## config.mk

```make
export PLATFORM = ihp-sg13g2
export DESIGN_NAME = softmax_r2b_converter
export DESIGN_NICKNAME = d
export VERILOG_FILES = /design/src/rtl/softmax_r2b_converter_pkg.sv /design/src/rtl/softmax_r2b_converter_tile_bank.sv /design/src/rtl/softmax_r2b_converter.sv
export SDC_FILE = /design/constraint.sdc
export NUM_CORES = 1
export LEC_CHECK = 0
export BUFFER_PORTS_ARGS = -buffer_cell sg13g2_buf_4
export CORE_ASPECT_RATIO = 0.9
export CORE_MARGIN = 20
export CORE_UTILIZATION = 50
export CTS_CLUSTER_SIZE = 7
export DETAILED_ROUTE_END_ITERATION = 10
export PLACE_DENSITY = 0.72
export SLEW_MARGIN = 0
export SYNTH_ARGS = -nofsm -noshare
export SYNTH_HDL_FRONTEND = slang
export SYNTH_HIERARCHICAL = 1
export SYNTH_SLANG_ARGS = --single-unit
```

## constraint.sdc

```tcl
create_clock -name i_clk -period 1.9 [get_ports i_clk]
set_clock_uncertainty 0.15 [all_clocks]
set_input_delay 0.285 -clock i_clk [delete_from_list [all_inputs] [get_ports i_clk]]
set_output_delay 0.285 -clock i_clk [all_outputs]
set_load 0.005 [all_outputs]
```

## src/rtl/softmax_r2b_converter_pkg.sv

```systemverilog
// Shared constants for the softmax row-to-block converter.
// FRAC_WIDTH describes the fixed-point format only; no arithmetic uses it.
package softmax_r2b_converter_pkg;

    localparam int WIDTH_SOFTMAX          = 16;
    localparam int FRAC_WIDTH_SOFTMAX     = 8;
    localparam int BLOCK_SIZE_SOFTMAX     = 2;
    localparam int TILE_SIZE_SOFTMAX      = 8;
    localparam int TOTAL_ELEMENTS_SOFTMAX = 64;

    localparam int R2B_BLOCKS_PER_TILE = TILE_SIZE_SOFTMAX / BLOCK_SIZE_SOFTMAX;
    localparam int R2B_TILES_PER_ROW   = TOTAL_ELEMENTS_SOFTMAX / TILE_SIZE_SOFTMAX;

    typedef logic r2b_state_t;
    localparam r2b_state_t R2B_IDLE = 1'b0;
    localparam r2b_state_t R2B_EMIT = 1'b1;

    // Counter width that never collapses to zero bits.
    function automatic int r2b_bits(input int n);
        return (n > 1) ? $clog2(n) : 1;
    endfunction

endpackage

```

## src/rtl/softmax_r2b_converter_tile_bank.sv

```systemverilog
// One BLOCK_SIZE x TILE_SIZE storage bank: each row is written by its own lane,
// and one BLOCK_SIZE-wide column group is selected for the block output.
module softmax_r2b_converter_tile_bank
    import softmax_r2b_converter_pkg::*;
#(
    parameter int WIDTH      = WIDTH_SOFTMAX,
    parameter int BLOCK_SIZE = BLOCK_SIZE_SOFTMAX,
    parameter int TILE_SIZE  = TILE_SIZE_SOFTMAX,
    parameter int SEL_W      = r2b_bits(TILE_SIZE / BLOCK_SIZE)
) (
    input  logic                                i_clk,
    input  logic [BLOCK_SIZE-1:0]               i_we,
    input  logic [BLOCK_SIZE*TILE_SIZE*WIDTH-1:0] i_tile,
    input  logic [SEL_W-1:0]                    i_col_sel,
    output logic [BLOCK_SIZE*BLOCK_SIZE*WIDTH-1:0] o_block
);

    localparam int TILE_W = TILE_SIZE * WIDTH;

    logic [TILE_W-1:0] r_row [BLOCK_SIZE];

    always_ff @(posedge i_clk) begin
        for (int r = 0; r < BLOCK_SIZE; r++) begin
            if (i_we[r]) begin
                r_row[r] <= i_tile[r*TILE_W +: TILE_W];
            end
        end
    end

    always_comb begin
        o_block = '0;
        for (int i = 0; i < BLOCK_SIZE; i++) begin
            for (int j = 0; j < BLOCK_SIZE; j++) begin
                o_block[(i*BLOCK_SIZE+j)*WIDTH +: WIDTH] =
                    r_row[i][(int'(i_col_sel)*BLOCK_SIZE + j)*WIDTH +: WIDTH];
            end
        end
    end

endmodule

```

## src/rtl/softmax_r2b_converter.sv

```systemverilog
// Ping-pong row-to-block converter: lanes fill one bank while the other drains
// as BLOCK_SIZE x BLOCK_SIZE blocks, tagged with their column index in the band.
module softmax_r2b_converter
    import softmax_r2b_converter_pkg::*;
#(
    parameter int WIDTH          = WIDTH_SOFTMAX,
    parameter int BLOCK_SIZE     = BLOCK_SIZE_SOFTMAX,
    parameter int TILE_SIZE      = TILE_SIZE_SOFTMAX,
    parameter int TOTAL_ELEMENTS = TOTAL_ELEMENTS_SOFTMAX
) (
    input  logic                                  i_clk,
    input  logic                                  i_rst,
    input  logic [BLOCK_SIZE-1:0]                 i_in_valid,
    output logic [BLOCK_SIZE-1:0]                 o_in_ready,
    input  logic [BLOCK_SIZE*TILE_SIZE*WIDTH-1:0] i_in_tile,
    output logic                                  o_out_valid,
    input  logic                                  i_out_ready,
    output logic [BLOCK_SIZE*BLOCK_SIZE*WIDTH-1:0] o_out_block,
    output logic [$clog2(TOTAL_ELEMENTS/BLOCK_SIZE)-1:0] o_out_col_idx,
    output logic                                  o_out_last
);

    localparam int BPT    = TILE_SIZE / BLOCK_SIZE;
    localparam int TPR    = TOTAL_ELEMENTS / TILE_SIZE;
    localparam int BW     = r2b_bits(BPT);
    localparam int TW     = r2b_bits(TPR);
    localparam int IDX_W  = $clog2(TOTAL_ELEMENTS / BLOCK_SIZE);
    localparam int TILE_W = TILE_SIZE * WIDTH;
    localparam int BLK_W  = BLOCK_SIZE * BLOCK_SIZE * WIDTH;

    logic [BLOCK_SIZE-1:0] r_got;
    logic [1:0]            r_full;
    logic                  r_wr_bank;
    logic                  r_rd_bank;
    r2b_state_t            r_state;
    logic [BW-1:0]         r_b;
    logic [TW-1:0]         r_tile_cnt;
    logic [BLK_W-1:0]      r_out_block;

    logic [BLOCK_SIZE-1:0] w_accept;
    logic                  w_complete;
    logic                  w_hs;
    logic                  w_last_b;
    logic                  w_other;
    logic                  w_other_full;
    logic [BW-1:0]         w_rd_sel;
    logic [BLOCK_SIZE-1:0] w_bank_we    [2];
    logic [BW-1:0]         w_col_sel    [2];
    logic [BLK_W-1:0]      w_bank_block [2];
    logic [BLK_W-1:0]      w_next_first;

    assign o_in_ready   = ~r_got & {BLOCK_SIZE{~r_full[r_wr_bank]}};
    assign w_accept     = i_in_valid & o_in_ready;
    assign w_complete   = (&(r_got | w_accept)) && !r_full[r_wr_bank];
    assign w_hs         = (r_state == R2B_EMIT) && i_out_ready;
    assign w_last_b     = (r_b == BW'(BPT - 1));
    assign w_other      = ~r_rd_bank;
    // The other bank counts as ready even if its last lane lands this very edge.
    assign w_other_full = r_full[w_other] || (w_complete && (r_wr_bank == w_other));
    assign w_rd_sel     = (r_state == R2B_EMIT) ? r_b + BW'(1) : '0;

    always_comb begin
        for (int k = 0; k < 2; k++) begin
            w_bank_we[k] = (r_wr_bank == 1'(k)) ? w_accept : '0;
            w_col_sel[k] = (r_rd_bank == 1'(k)) ? w_rd_sel : '0;
        end
    end

    for (genvar k = 0; k < 2; k++) begin : g_bank
        softmax_r2b_converter_tile_bank #(
            .WIDTH      (WIDTH),
            .BLOCK_SIZE (BLOCK_SIZE),
            .TILE_SIZE  (TILE_SIZE),
            .SEL_W      (BW)
        ) u_bank (
            .i_clk     (i_clk),
            .i_we      (w_bank_we[k]),
            .i_tile    (i_in_tile),
            .i_col_sel (w_col_sel[k]),
            .o_block   (w_bank_block[k])
        );
    end

    // First block of the next bank, bypassing lanes whose data is written this edge.
    always_comb begin
        w_next_first = w_bank_block[w_other];
        if (r_wr_bank == w_other) begin
            for (int i = 0; i < BLOCK_SIZE; i++) begin
                if (w_accept[i]) begin
                    for (int j = 0; j < BLOCK_SIZE; j++) begin
                        w_next_first[(i*BLOCK_SIZE+j)*WIDTH +: WIDTH] =
                            i_in_tile[i*TILE_W + j*WIDTH +: WIDTH];
                    end
                end
            end
        end
    end

    always_ff @(posedge i_clk) begin
        if (i_rst) begin
            r_got       <= '0;
            r_full      <= '0;
            r_wr_bank   <= 1'b0;
            r_rd_bank   <= 1'b0;
            r_state     <= R2B_IDLE;
            r_b         <= '0;
            r_tile_cnt  <= '0;
            r_out_block <= '0;
        end else begin
            if (w_complete) begin
                r_full[r_wr_bank] <= 1'b1;
                r_got             <= '0;
                r_wr_bank         <= ~r_wr_bank;
            end else begin
                r_got <= r_got | w_accept;
            end

            case (r_state)
                R2B_IDLE: begin
                    if (r_full[r_rd_bank]) begin
                        r_state     <= R2B_EMIT;
                        r_b         <= '0;
                        r_out_block <= w_bank_block[r_rd_bank];
                    end
                end
                default: begin
                    if (w_hs) begin
                        if (w_last_b) begin
                            r_full[r_rd_bank] <= 1'b0;
                            r_rd_bank         <= ~r_rd_bank;
                            r_b               <= '0;
                            r_tile_cnt        <= (r_tile_cnt == TW'(TPR - 1)) ? '0
                                                 : r_tile_cnt + TW'(1);
                            if (w_other_full) begin
                                r_out_block <= w_next_first;
                            end else begin
                                r_state <= R2B_IDLE;
                            end
                        end else begin
                            r_b         <= r_b + BW'(1);
                            r_out_block <= w_bank_block[r_rd_bank];
                        end
                    end
                end
            endcase
        end
    end

    assign o_out_valid   = (r_state == R2B_EMIT);
    assign o_out_block   = r_out_block;
    assign o_out_col_idx = IDX_W'(r_tile_cnt) * IDX_W'(BPT) + IDX_W'(r_b);
    assign o_out_last    = o_out_valid && (o_out_col_idx == IDX_W'(TOTAL_ELEMENTS/BLOCK_SIZE - 1));

endmodule

```

==> flow_summary.toml, run 1 <==
[worst_setup_path]
crit_required_ns = 1.93
critPathBufInv = 3
r2r_setup_slack_ns = 0.07
endpoint_kind = "flip-flop"
critPathLaunchType = "flip-flop"
path_cells = "buf_4 > nand2b_1 > nand3_1 > o21ai_1 > buf_4 > buf_2 > a21oi_1 > a221oi_1"
path_max_fanout = 8
slowest_delay_ns = 0.28
crit_top_cell = "buf_4"
cp.arrival_ns = 1.86
cp_slowest_cell = "dfrbpq_1"
crit_family = "buffers and inverters"
worstSetupPathType = "reg -> reg"

[final_layout]
areaGrowthSynthToFinish_pct = 32.2
drive_gt1_share_pct = 18.4
num-nets-final = 3432

[floorplan]
die-width_um = 378
fp.dieH_um = 344
start_util_pct = 51.0
ios = 334
fp-row-count = 79
dieArea_um2 = 130000
core_um2 = 101000
taps = 0

[sta]
worst_slew_pin_slew_ns = 0.310
drv_fanout = 1
max_freq_mhz = 545
slew_headroom_pct = 87.6
slew_violations = 0
min_period_over_period_pct = 96.6
rsz0062_at_grt = "no"
fin_setup_tns_ns = 0
setup_viol = 0
hold_viol = 0
period_minus_slack_ns = 1.83

[yosys]
synthDistinctLibCells = 33
ys.flop_type = "dfrbpq_1"
yosys-top-cells-count = "dfrbpq_1, mux2_1, mux4_1"
avgSynthCellArea_um2 = 28.7
synthCells = 1791
synth-seq-area-share_pct = 56.0
yosys-top-cells-area = "dfrbpq_1, mux2_1, mux4_1"
yosysMostFrequentCell = "dfrbpq_1"
ys_warn_count = 5
synth_top_area_share_pct = 56.0
synth_area_um2 = 51500
synth_area_leader_cell = "dfrbpq_1"
ys_seq_elements = 588

[worst_hold_path]
hold_path_class = "reg -> reg"

[grt]
track_usage_pct = 10.9
grt_pass1_vias = 20600
grt_start_max_net_pins = 17
antenna_found_initial = 0
grt_first_pass_wirelength_um = 163000
overflow = 0

[routing]
via_count = 18800
drt.antenna.violating_nets = 0
wl_per_cell_um = 34.8
dr.pass1.iters = 5
vias_per_cell = 5.91
totalWireLength_um = 111000
drtIter0Drc = 1026
drc = 0

[placed_design]
dpl.hpwl_um = 83500
numPortBuffers = 333
gp_congestion = 0.505

[outcome]
failed_checks = "fanout limit"
status = "complete, but fails checks"

[pwr]
peakVddDrop_v = 0.0104
leakage_nw = 2730
p_total_mw = 42.8
power_density_nw_per_um2 = 629

[job]
maxCapViolations = 0

[clocking]
clock-sinks = 588
htreeDepth = 4
cts_made_buffers = 101
cts_tree = "done"
cts.clk_slew.worst_paths_ns = 0.03
root_buffer = "buf_16"
clock_latency_ns = 0.35
clock_path_buffers = 3
==> cells by family (layout without fill, tap and decap cells) <==
kind of cell | Yosys count | in the layout | synth area share (%)
AOI/OAI and AO/OA | 273 | 273 | 5.73
xor gates and xnor gates | 7 | 7 | 0.197
buffers and inverters | 218 | 1023 | 9.33
DFF | 588 | 588 | 56.0
muxes | 645 | 645 | 27.7
other | 3 | 589 | 0.0423
and+or+nand+nor | 57 | 57 | 0.987
==> worst paths after layout <==
kind | startpoint | end | cells after the start
worst max-delay path | r_rd_bank | o_out_block[40] | 8
worst min register to register | g_bank[0].u_bank/r_row[0][219] | g_bank[0].u_bank/r_row[0][219] | 1
worst max register to register | r_rd_bank | o_out_block[40] | 8
worst min-delay path | g_bank[0].u_bank/r_row[0][219] | g_bank[0].u_bank/r_row[0][219] | 1
==> per-stage QoR <==
| stage | instance area [um^2] | utilization (%) | setup WS (ns) | hold slack [ns] | cells |
|---|---|---|---|---|---|
| finish | 68000 | 67.4 | 0.0651 | 0.163 | 3182 |
| CTS | 67900 | 67.3 | 0.0507 | 0.165 | 3179 |
| global route | 68000 | 67.4 | 0.00403 | 0.172 | 3181 |
| global placement | 58500 | 57.9 | -0.0246 | 0.145 | 2803 |
| detailed placement | 58500 | 58.0 | -0.0831 | 0.159 | 2806 |
| floorplan | 55700 | - | 0.342 | 0.131 | 2376 |
==> per-layer routing <==
layer | vias to the layer above | wire (um) | track usage [%]
Metal1 | 9535 | - | -
Metal4 | 0 | 3200 | 0.323
Metal3 | 368 | 43700 | 15.7
Metal5 | - | 0 | 0
Metal2 | 8891 | 63800 | 29.2
==> layout by cell type, fill, tap and decap left out, drive strengths merged, types with 2 or more instances in the layout <==
master       instances
a21oi               73
a221oi              66
a22oi               64
and2                 4
buf                693
dfrbpq             588
dlygate4sd3        260
inv                 70
mux2               517
mux4               128
nand2                7
nand2b               6
nand3                3
nor2                20
nor2b                3
nor3                 8
o21ai               70
tiehi              588
xnor2                5
xor2                 2
==> final cells by class <==
type                    count  area [um^2]
flip-flops and latches    588        28800
clock buffers             113         5130
inverters                  70          381
fillers                  4143        32900
repair buffers            840        11600
tie cells                 588         4270
multi-input cells         982        17900
diodes                      1         5.44
==> timing repair <==
action                                  4_1_cts  5_1_grt
pin swaps                                     1        2
hold endpoints to repair                    556        0
resized for setup                             6       23
endpoints found under the setup margin       38       62
setup buffers                                 0        2
hold buffers                                260        0
==> state kept, by name, indices dropped and copies added (netlist names) <==
| name | flops |
|---|---|
| r_rd_bank | 1 |
| o_out_block | 64 |
| r_got | 2 |
| o_out_valid | 1 |
| r_wr_bank | 1 |
| g_bank.u_bank/r_row | 512 |
| r_full | 2 |
| r_b | 2 |
| r_tile_cnt | 3 |
==> power breakdown <==
group / switching, mW / internal, mW
clock: 3.98 / 8.61
sequential: 1.68 / 22.4
combinational: 2.02 / 4.13
Note: power is estimated with default switching activity, not from simulation.
==> inputs of run 2 (changes only) <==
--- a/config.mk
+++ b/config.mk
@@ -15,5 +15,4 @@
 export SLEW_MARGIN = 0
 export SYNTH_ARGS = -nofsm -noshare
 export SYNTH_HDL_FRONTEND = slang
-export SYNTH_HIERARCHICAL = 1
 export SYNTH_SLANG_ARGS = --single-unit
==> run 2 against run 1 <==
- the flow still finishes with violations (fanout limit)
- core utilization increased by 2.3 points
- total power increased by 7.4%
- global-route usage increased by 1.4 points
- via count increased by 20%
- worst hold slack got worse by 0.11 ns
- clock power about the same
- synthesized area increased by 0.99%
- combinational power increased by 29%
- non-clock buffer count increased by 94
- routed wire length increased by 14%
- largest cell class unchanged
- largest power group unchanged
- highest routed layer unchanged
==> flow_summary.toml, run 2 <==
[clocking]
cts_made_buffers = 101
root_buffer = "buf_16"
cts_setup_buffers = 0
htreeDepth = 4
clock_latency_ns = 0.35
clock-sinks = 588
cts_tree = "done"
cts.clk_slew.worst_paths_ns = 0.02
clock_path_buffers = 3

[sta]
min_period_over_period_pct = 97.5
rsz0062_at_grt = "no"
worst_slew_pin_slew_ns = 0.343
slew_violations = 0
slew_headroom_pct = 86.3
max_freq_mhz = 540
period_minus_slack_ns = 1.85
fin_setup_tns_ns = 0
setup_viol = 0
hold_viol = 0
drv_fanout = 1

[routing]
drc = 0
drt.antenna.violating_nets = 0
dr.pass1.iters = 5
totalWireLength_um = 127000
wl_metal3_um = 50300
metal2_length_um = 70600
vias_per_cell = 6.02
drtIter0Drc = 1269
via_count = 22600
wl_metal4_um = 5720
wl_per_cell_um = 33.7

[outcome]
status = "complete, but fails checks"
failed_checks = "fanout limit"

[final_layout]
fin_area_um2 = 71500
drive_gt1_share_pct = 14.6
regArea_um2 = 28800
fillerInstances = 4214
largest_register_ffs = 512
areaGrowthSynthToFinish_pct = 37.7
multiInputGateArea_um2 = 21000
layout_common_cells = "mux2_1, dfrbpq_1, tiehi, buf_4, dlygate4sd3_1"
diodes = 0
final_common_cell = "mux2_1"
top_register = "g_bank.u_bank.r_row"
num-nets-final = 4004

[yosys]
synthCells = 2325
yosys-top-cells-area = "dfrbpq_1, mux2_1, a22oi_1"
synth_area_leader_cell = "dfrbpq_1"
synth_area_um2 = 52000
synthDistinctLibCells = 31
avgSynthCellArea_um2 = 22.3
yosysMostFrequentCell = "mux2_1"
ys_seq_elements = 588
synth_top_area_share_pct = 55.4
ys.flop_type = "dfrbpq_1"
ys_warn_count = 1
synth-seq-area-share_pct = 55.4
yosys-top-cells-count = "mux2_1, dfrbpq_1, a22oi_1"

[placed_design]
dpl_cell_area_um2 = 62200
dpl.hpwl_um = 94900
gp_congestion = 0.507
numPortBuffers = 333

[grt]
grt_pass1_vias = 23900
overflow = 0
grt_start_max_net_pins = 17
track_usage_pct = 12.3
antenna_found_initial = 1
grt_first_pass_wirelength_um = 187000

[floorplan]
fp.dieH_um = 346
start_util_pct = 50.6
die-width_um = 380
taps = 0
dieArea_um2 = 131000
ios = 334
core_um2 = 103000
fp-row-count = 80

[pwr]
power_density_nw_per_um2 = 643
switching_power_mw = 8.99
p_clk_share_pct = 27.5
seqPwrFrac_pct = 55.2
p_total_mw = 46.0
p_sw_share_pct = 19.5
combPwrFrac_pct = 17.3
leakage_nw = 2620
peakVddDrop_v = 0.00927
p_int_mw = 37.0

[worst_setup_path]
crit_required_ns = 1.97
critPathLaunchType = "input port"
endpoint_kind = "flip-flop"
cp.arrival_ns = 1.92
path_max_fanout = 8
worstSetupPathType = "in -> reg"

[job]
maxCapViolations = 0

[worst_hold_path]
hold_path_class = "in -> reg"
run 2: cell count changes after synthesis, sizes merged, moves of 21 or more:
| cell | before | now |
|---|---|---|
| mux2 | 517 | 710 |
| mux4 | 128 | 0 |
| a22oi | 64 | 166 |
| nand2b | 6 | 108 |
| o21ai | 70 | 139 |
| a21o | 0 | 60 |
| buf | 148 | 206 |
| a21oi | 73 | 16 |
| nand3b | 1 | 58 |
| inv | 70 | 34 |
| or2 | 1 | 32 |
| nand3 | 3 | 33 |
| nand2 | 7 | 33 |
| nor2 | 20 | 41 |
run 2: final timing paths:
check / to / from / slack, ns / depth (start not counted)
min reg2reg: g_bank[0].u_bank.r_row[0][9] / g_bank[0].u_bank.r_row[0][9] / 0.14 / 2
max reg2reg: o_out_block[51] / r_rd_bank / 0.12 / 9
max: o_out_block[14] / i_in_valid[1] / 0.05 / 10
min: r_got[0] / i_in_valid[0] / 0.06 / 3
run 2: metrics by stage:
stage	util [%]	setup WS [ns]	std cells	hold WS, ns
2_1_floorplan	-	0.419	2912	0.120
4_1_cts	69.7	0.0423	3753	0.0165
5_1_grt	69.7	0.000184	3753	0.0160
6_report	69.7	0.0471	3753	0.0575
3_5_place_dp	60.6	0.0383	3382	0.138
3_3_place_gp	60.6	0.0645	3381	0.130
run 2: power groups by stage:
stage               registers, mW  clock network [mW]  logic, mW
detailed placement           25.5                   0       7.43
global route                 25.8                13.2       8.58
CTS                          25.4                12.7       7.87
finish                       25.4                12.7       7.94
floorplan                    24.6                   0       5.57
global placement             25.3                   0       7.25
run 2: logic make-up after synthesis:
group / synth area share [%]
simple gates: 6.06
compound gates: 9.43
flops: 55.4
buf+inv: 4.12
other cells: 0.0140
mux: 24.8
xor+xnor: 0.140
run 2: layout make-up:
class                           count  share of cell area (%)
Sequential cell                   588                    40.3
Clock buffer                      113                    7.17
Multi-Input combinational cell   1496                    29.4
Inverter                           34                   0.271
Timing Repair Buffer              934                    17.0
Tie cell                          588                    5.97
run 2: repair_timing:
action	CTS	global route
resized for setup	1	4
endpoints found under the hold margin	514	0
hold buffers	258	0
setup endpoints to repair	1	8
run 2: worst max-delay path: stages:
cell	delay, ns
dlygate4sd3_1	0.40
buf_4	0.10
nor2_1	0.14
nor4_2	0.09
o21ai_1	0.17
buf_8	0.14
buf_1	0.15
buf_1	0.22
nand3b_1	0.15
nand2b_1	0.06
run 2: routing by layer:
metal / up-vias / share of wire [%] / track usage [%]
Metal1: 11200 / - / -
Metal5: - / 0 / 0
Metal3: 652 / 40 / 17.8
Metal2: 10700 / 56 / 32.3
Metal4: 0 / 4.5 / 0.679
==> inputs of run 3 (changes only) <==
--- a/config.mk
+++ b/config.mk
@@ -5,13 +5,14 @@
 export SDC_FILE = /design/constraint.sdc
 export NUM_CORES = 1
 export LEC_CHECK = 0
+export ABC_AREA = 1
 export BUFFER_PORTS_ARGS = -buffer_cell sg13g2_buf_4
-export CORE_ASPECT_RATIO = 0.9
+export CORE_ASPECT_RATIO = 1.25
 export CORE_MARGIN = 20
 export CORE_UTILIZATION = 50
 export CTS_CLUSTER_SIZE = 7
 export DETAILED_ROUTE_END_ITERATION = 10
-export PLACE_DENSITY = 0.72
+export PLACE_DENSITY = 0.71
 export SLEW_MARGIN = 0
 export SYNTH_ARGS = -nofsm -noshare
 export SYNTH_HDL_FRONTEND = slang
==> run 3 against run 2 <==
- the flow still finishes with violations (fanout limit)
- synthesized area up 11%
- core utilization fell by 2.6 points
- maximum frequency up 0.16%
- sequential power rose by 4%
- critical endpoint is now g_bank[0].u_bank.r_row[0][119]
- largest cell class unchanged
- largest power group unchanged
==> flow_summary.toml, run 3 <==
[pwr]
seqPwrFrac_pct = 52.1
peakVddDrop_v = 0.0266
switching_power_mw = 13.0
power_density_nw_per_um2 = 664
p_clk_share_pct = 25.0
leakage_nw = 2900
p_sw_share_pct = 25.6
p_int_mw = 37.7
combPwrFrac_pct = 22.9
p_total_mw = 50.7

[routing]
drc = 0
drt.antenna.violating_nets = 0
via_count = 29300
vias_per_cell = 5.30
wl_per_cell_um = 26.7
drtIter0Drc = 1408
totalWireLength_um = 148000
dr.pass1.iters = 5

[outcome]
status = "complete, but fails checks"
failed_checks = "fanout limit"

[sta]
hold_viol = 0
slew_violations = 0
fin_setup_tns_ns = 0
slew_headroom_pct = 86.7
min_period_over_period_pct = 97.4
max_freq_mhz = 541
setup_ws_ns = 0.0500
worst_slew_pin_slew_ns = 0.333
hold_slack_ns = 0.0511
drv_fanout = 1
setup_viol = 0
period_minus_slack_ns = 1.85

[yosys]
muxShareOfSynthArea_pct = 0
ys_seq_elements = 588
yosys.area_share.xor_xnor_pct = 0.0502
synth_comb_area_leader = "simple AND/OR/NAND/NOR gates"
synth_area_um2 = 57900
synth-seq-area-share_pct = 49.8
synth_top_area_share_pct = 49.8
synth_area_leader_cell = "dfrbpq_1"
yosys-top-cells-count = "nand2_1, o21ai_1, inv_1"
ys_warn_count = 1
synthSimpleGateAreaFrac_pct = 23.5
synthDistinctLibCells = 29
yosysMostFrequentCell = "nand2_1"
synth_compound_area_share_pct = 14.5
yosys-top-cells-area = "dfrbpq_1, nand2_1, o21ai_1"
avgSynthCellArea_um2 = 14.2
ys.flop_type = "dfrbpq_1"
synthCells = 4078

[grt]
grt_first_pass_wirelength_um = 217000
antenna_found_initial = 2
overflow = 0
track_usage_pct = 13.1
grt_start_max_net_pins = 17
grt_pass1_vias = 29800

[worst_setup_path]
critPathLaunchType = "flip-flop"
crit_required_ns = 1.96
crit_family = "simple AND/OR/NAND/NOR gates"
path_max_fanout = 8
endpoint_kind = "flip-flop"
cp.arrival_ns = 1.91
rr_worst_depth = 9
worst-path-stages = 9
worstSetupPathType = "reg -> reg"
critPathBufInv = 4
startpoint = "r_wr_bank"
r2r_setup_slack_ns = 0.05
cp_slowest_cell = "nand2_1"
crit_top_cell = "nand2_2"
slowest_delay_ns = 0.33
reg2reg_from = "r_wr_bank"
regToRegEndpoint = "g_bank[0].u_bank.r_row[0][119]"
crit_end = "g_bank[0].u_bank.r_row[0][119]"
path_cells = "inv_8 > nand2_2 > nand2_2 > nor3_2 > nand2_1 > buf_8 > buf_4 > buf_1 > o21ai_1"

[floorplan]
start_util_pct = 50.9
fp.dieH_um = 420
ios = 334
taps = 0
core_um2 = 114000
fp-row-count = 99
die-width_um = 344
dieArea_um2 = 145000

[clocking]
root_buffer = "buf_16"
cts_tree = "done"
clock_latency_ns = 0.35
clock_path_buffers = 3
htreeDepth = 4
clock-sinks = 588
cts_made_buffers = 101
cts.clk_slew.worst_paths_ns = 0.02

[final_layout]
top_register = "g_bank.u_bank.r_row"
layout_common_cells = "nand2_1, o21ai_1, inv_1, tiehi, dfrbpq_1"
fin_area_um2 = 76300
largest_register_ffs = 512
final_common_cell = "nand2_1"
drive_gt1_share_pct = 16.0
diodes = 0
areaGrowthSynthToFinish_pct = 31.9
num-nets-final = 5779

[placed_design]
dpl.hpwl_um = 117000
post-place-ws_ns = 0.0139
numPortBuffers = 333
gp_congestion = 0.534
dpl_cell_area_um2 = 67500

[worst_hold_path]
hold_path_class = "in -> reg"

[job]
maxCapViolations = 0
==> run 3: layout make-up <==
class	instances	area (um^2)
fillers	5628	37400
multi-input cells	2618	22100
inverters	597	3290
clock buffers	113	5130
repair buffers	1024	12800
flip-flops and latches	588	28800
tie cells	588	4270
==> run 3: per-stage QoR <==
stage,std cells,utilization (%)
after global routing,5528,67.1
after global placement,5191,59.4
after CTS,5509,66.8
after detailed placement,5191,59.4
after floorplan,4665,-
final,5528,67.1
==> run 3: worst min path at each step <==
stage,from,endpoint,slack (ns),depth (start not counted)
final,i_in_tile[112],g_bank[0].u_bank.r_row[0][112],0.05,3
after global routing,i_in_tile[224],g_bank[1].u_bank.r_row[0][224],0.002,3
after CTS,i_in_tile[65],g_bank[1].u_bank.r_row[0][65],0.001,3
after detailed placement,g_bank[1].u_bank.r_row[0][68],g_bank[1].u_bank.r_row[0][68],0.13,2
after global placement,g_bank[0].u_bank.r_row[0][197],g_bank[0].u_bank.r_row[0][197],0.13,2
after floorplan,g_bank[1].u_bank.r_row[0][253],g_bank[1].u_bank.r_row[0][253],0.12,2
==> run 3: worst reg2reg max path, stage by stage, from the launching register on <==
cell,delay [ns]
dfrbpq_1,0.31
inv_8,0.05
nand2_2,0.04
nand2_2,0.10
nor3_2,0.18
nand2_1,0.33
buf_8,0.18
buf_4,0.10
buf_1,0.15
o21ai_1,0.13
==> run 3: cells by family after synthesis <==
family	Yosys count
AOI/OAI and AO/OA	908
other	1
DFF	588
and+or+nand+nor	1708
buffers and inverters	871
xor gates and xnor gates	2
==> run 3: power by group through the flow <==
stage / Clock [mW] / Sequential, mW / Combinational [mW]
2_1_floorplan: 0 / 25.6 / 8.05
4_1_cts: 12.7 / 26.4 / 11.4
5_1_grt: 13.2 / 26.8 / 13.0
3_3_place_gp: 0 / 26.4 / 10.7
6_report: 12.7 / 26.4 / 11.6
3_5_place_dp: 0 / 26.5 / 11.0
==> run 3: timing repair <==
item                                    in CTS  in global routing
endpoints found under the hold margin      401                 24
endpoints found under the setup margin       0                 36
resized for setup                            0                 22
setup buffers                                0                  3
hold buffers                               205                 16
==> run 3: metal layers <==
metal / share of wire [%] / global-route usage (%) / vias to the layer above / wire [um]
Metal1: - / - / 15500 / -
Metal2: 45 / 27.4 / 13100 / 66100
Metal3: 52 / 24.9 / 774 / 76400
Metal4: 3.4 / 0.243 / 12 / 5020
Metal5: 0.092 / 0 / - / 136
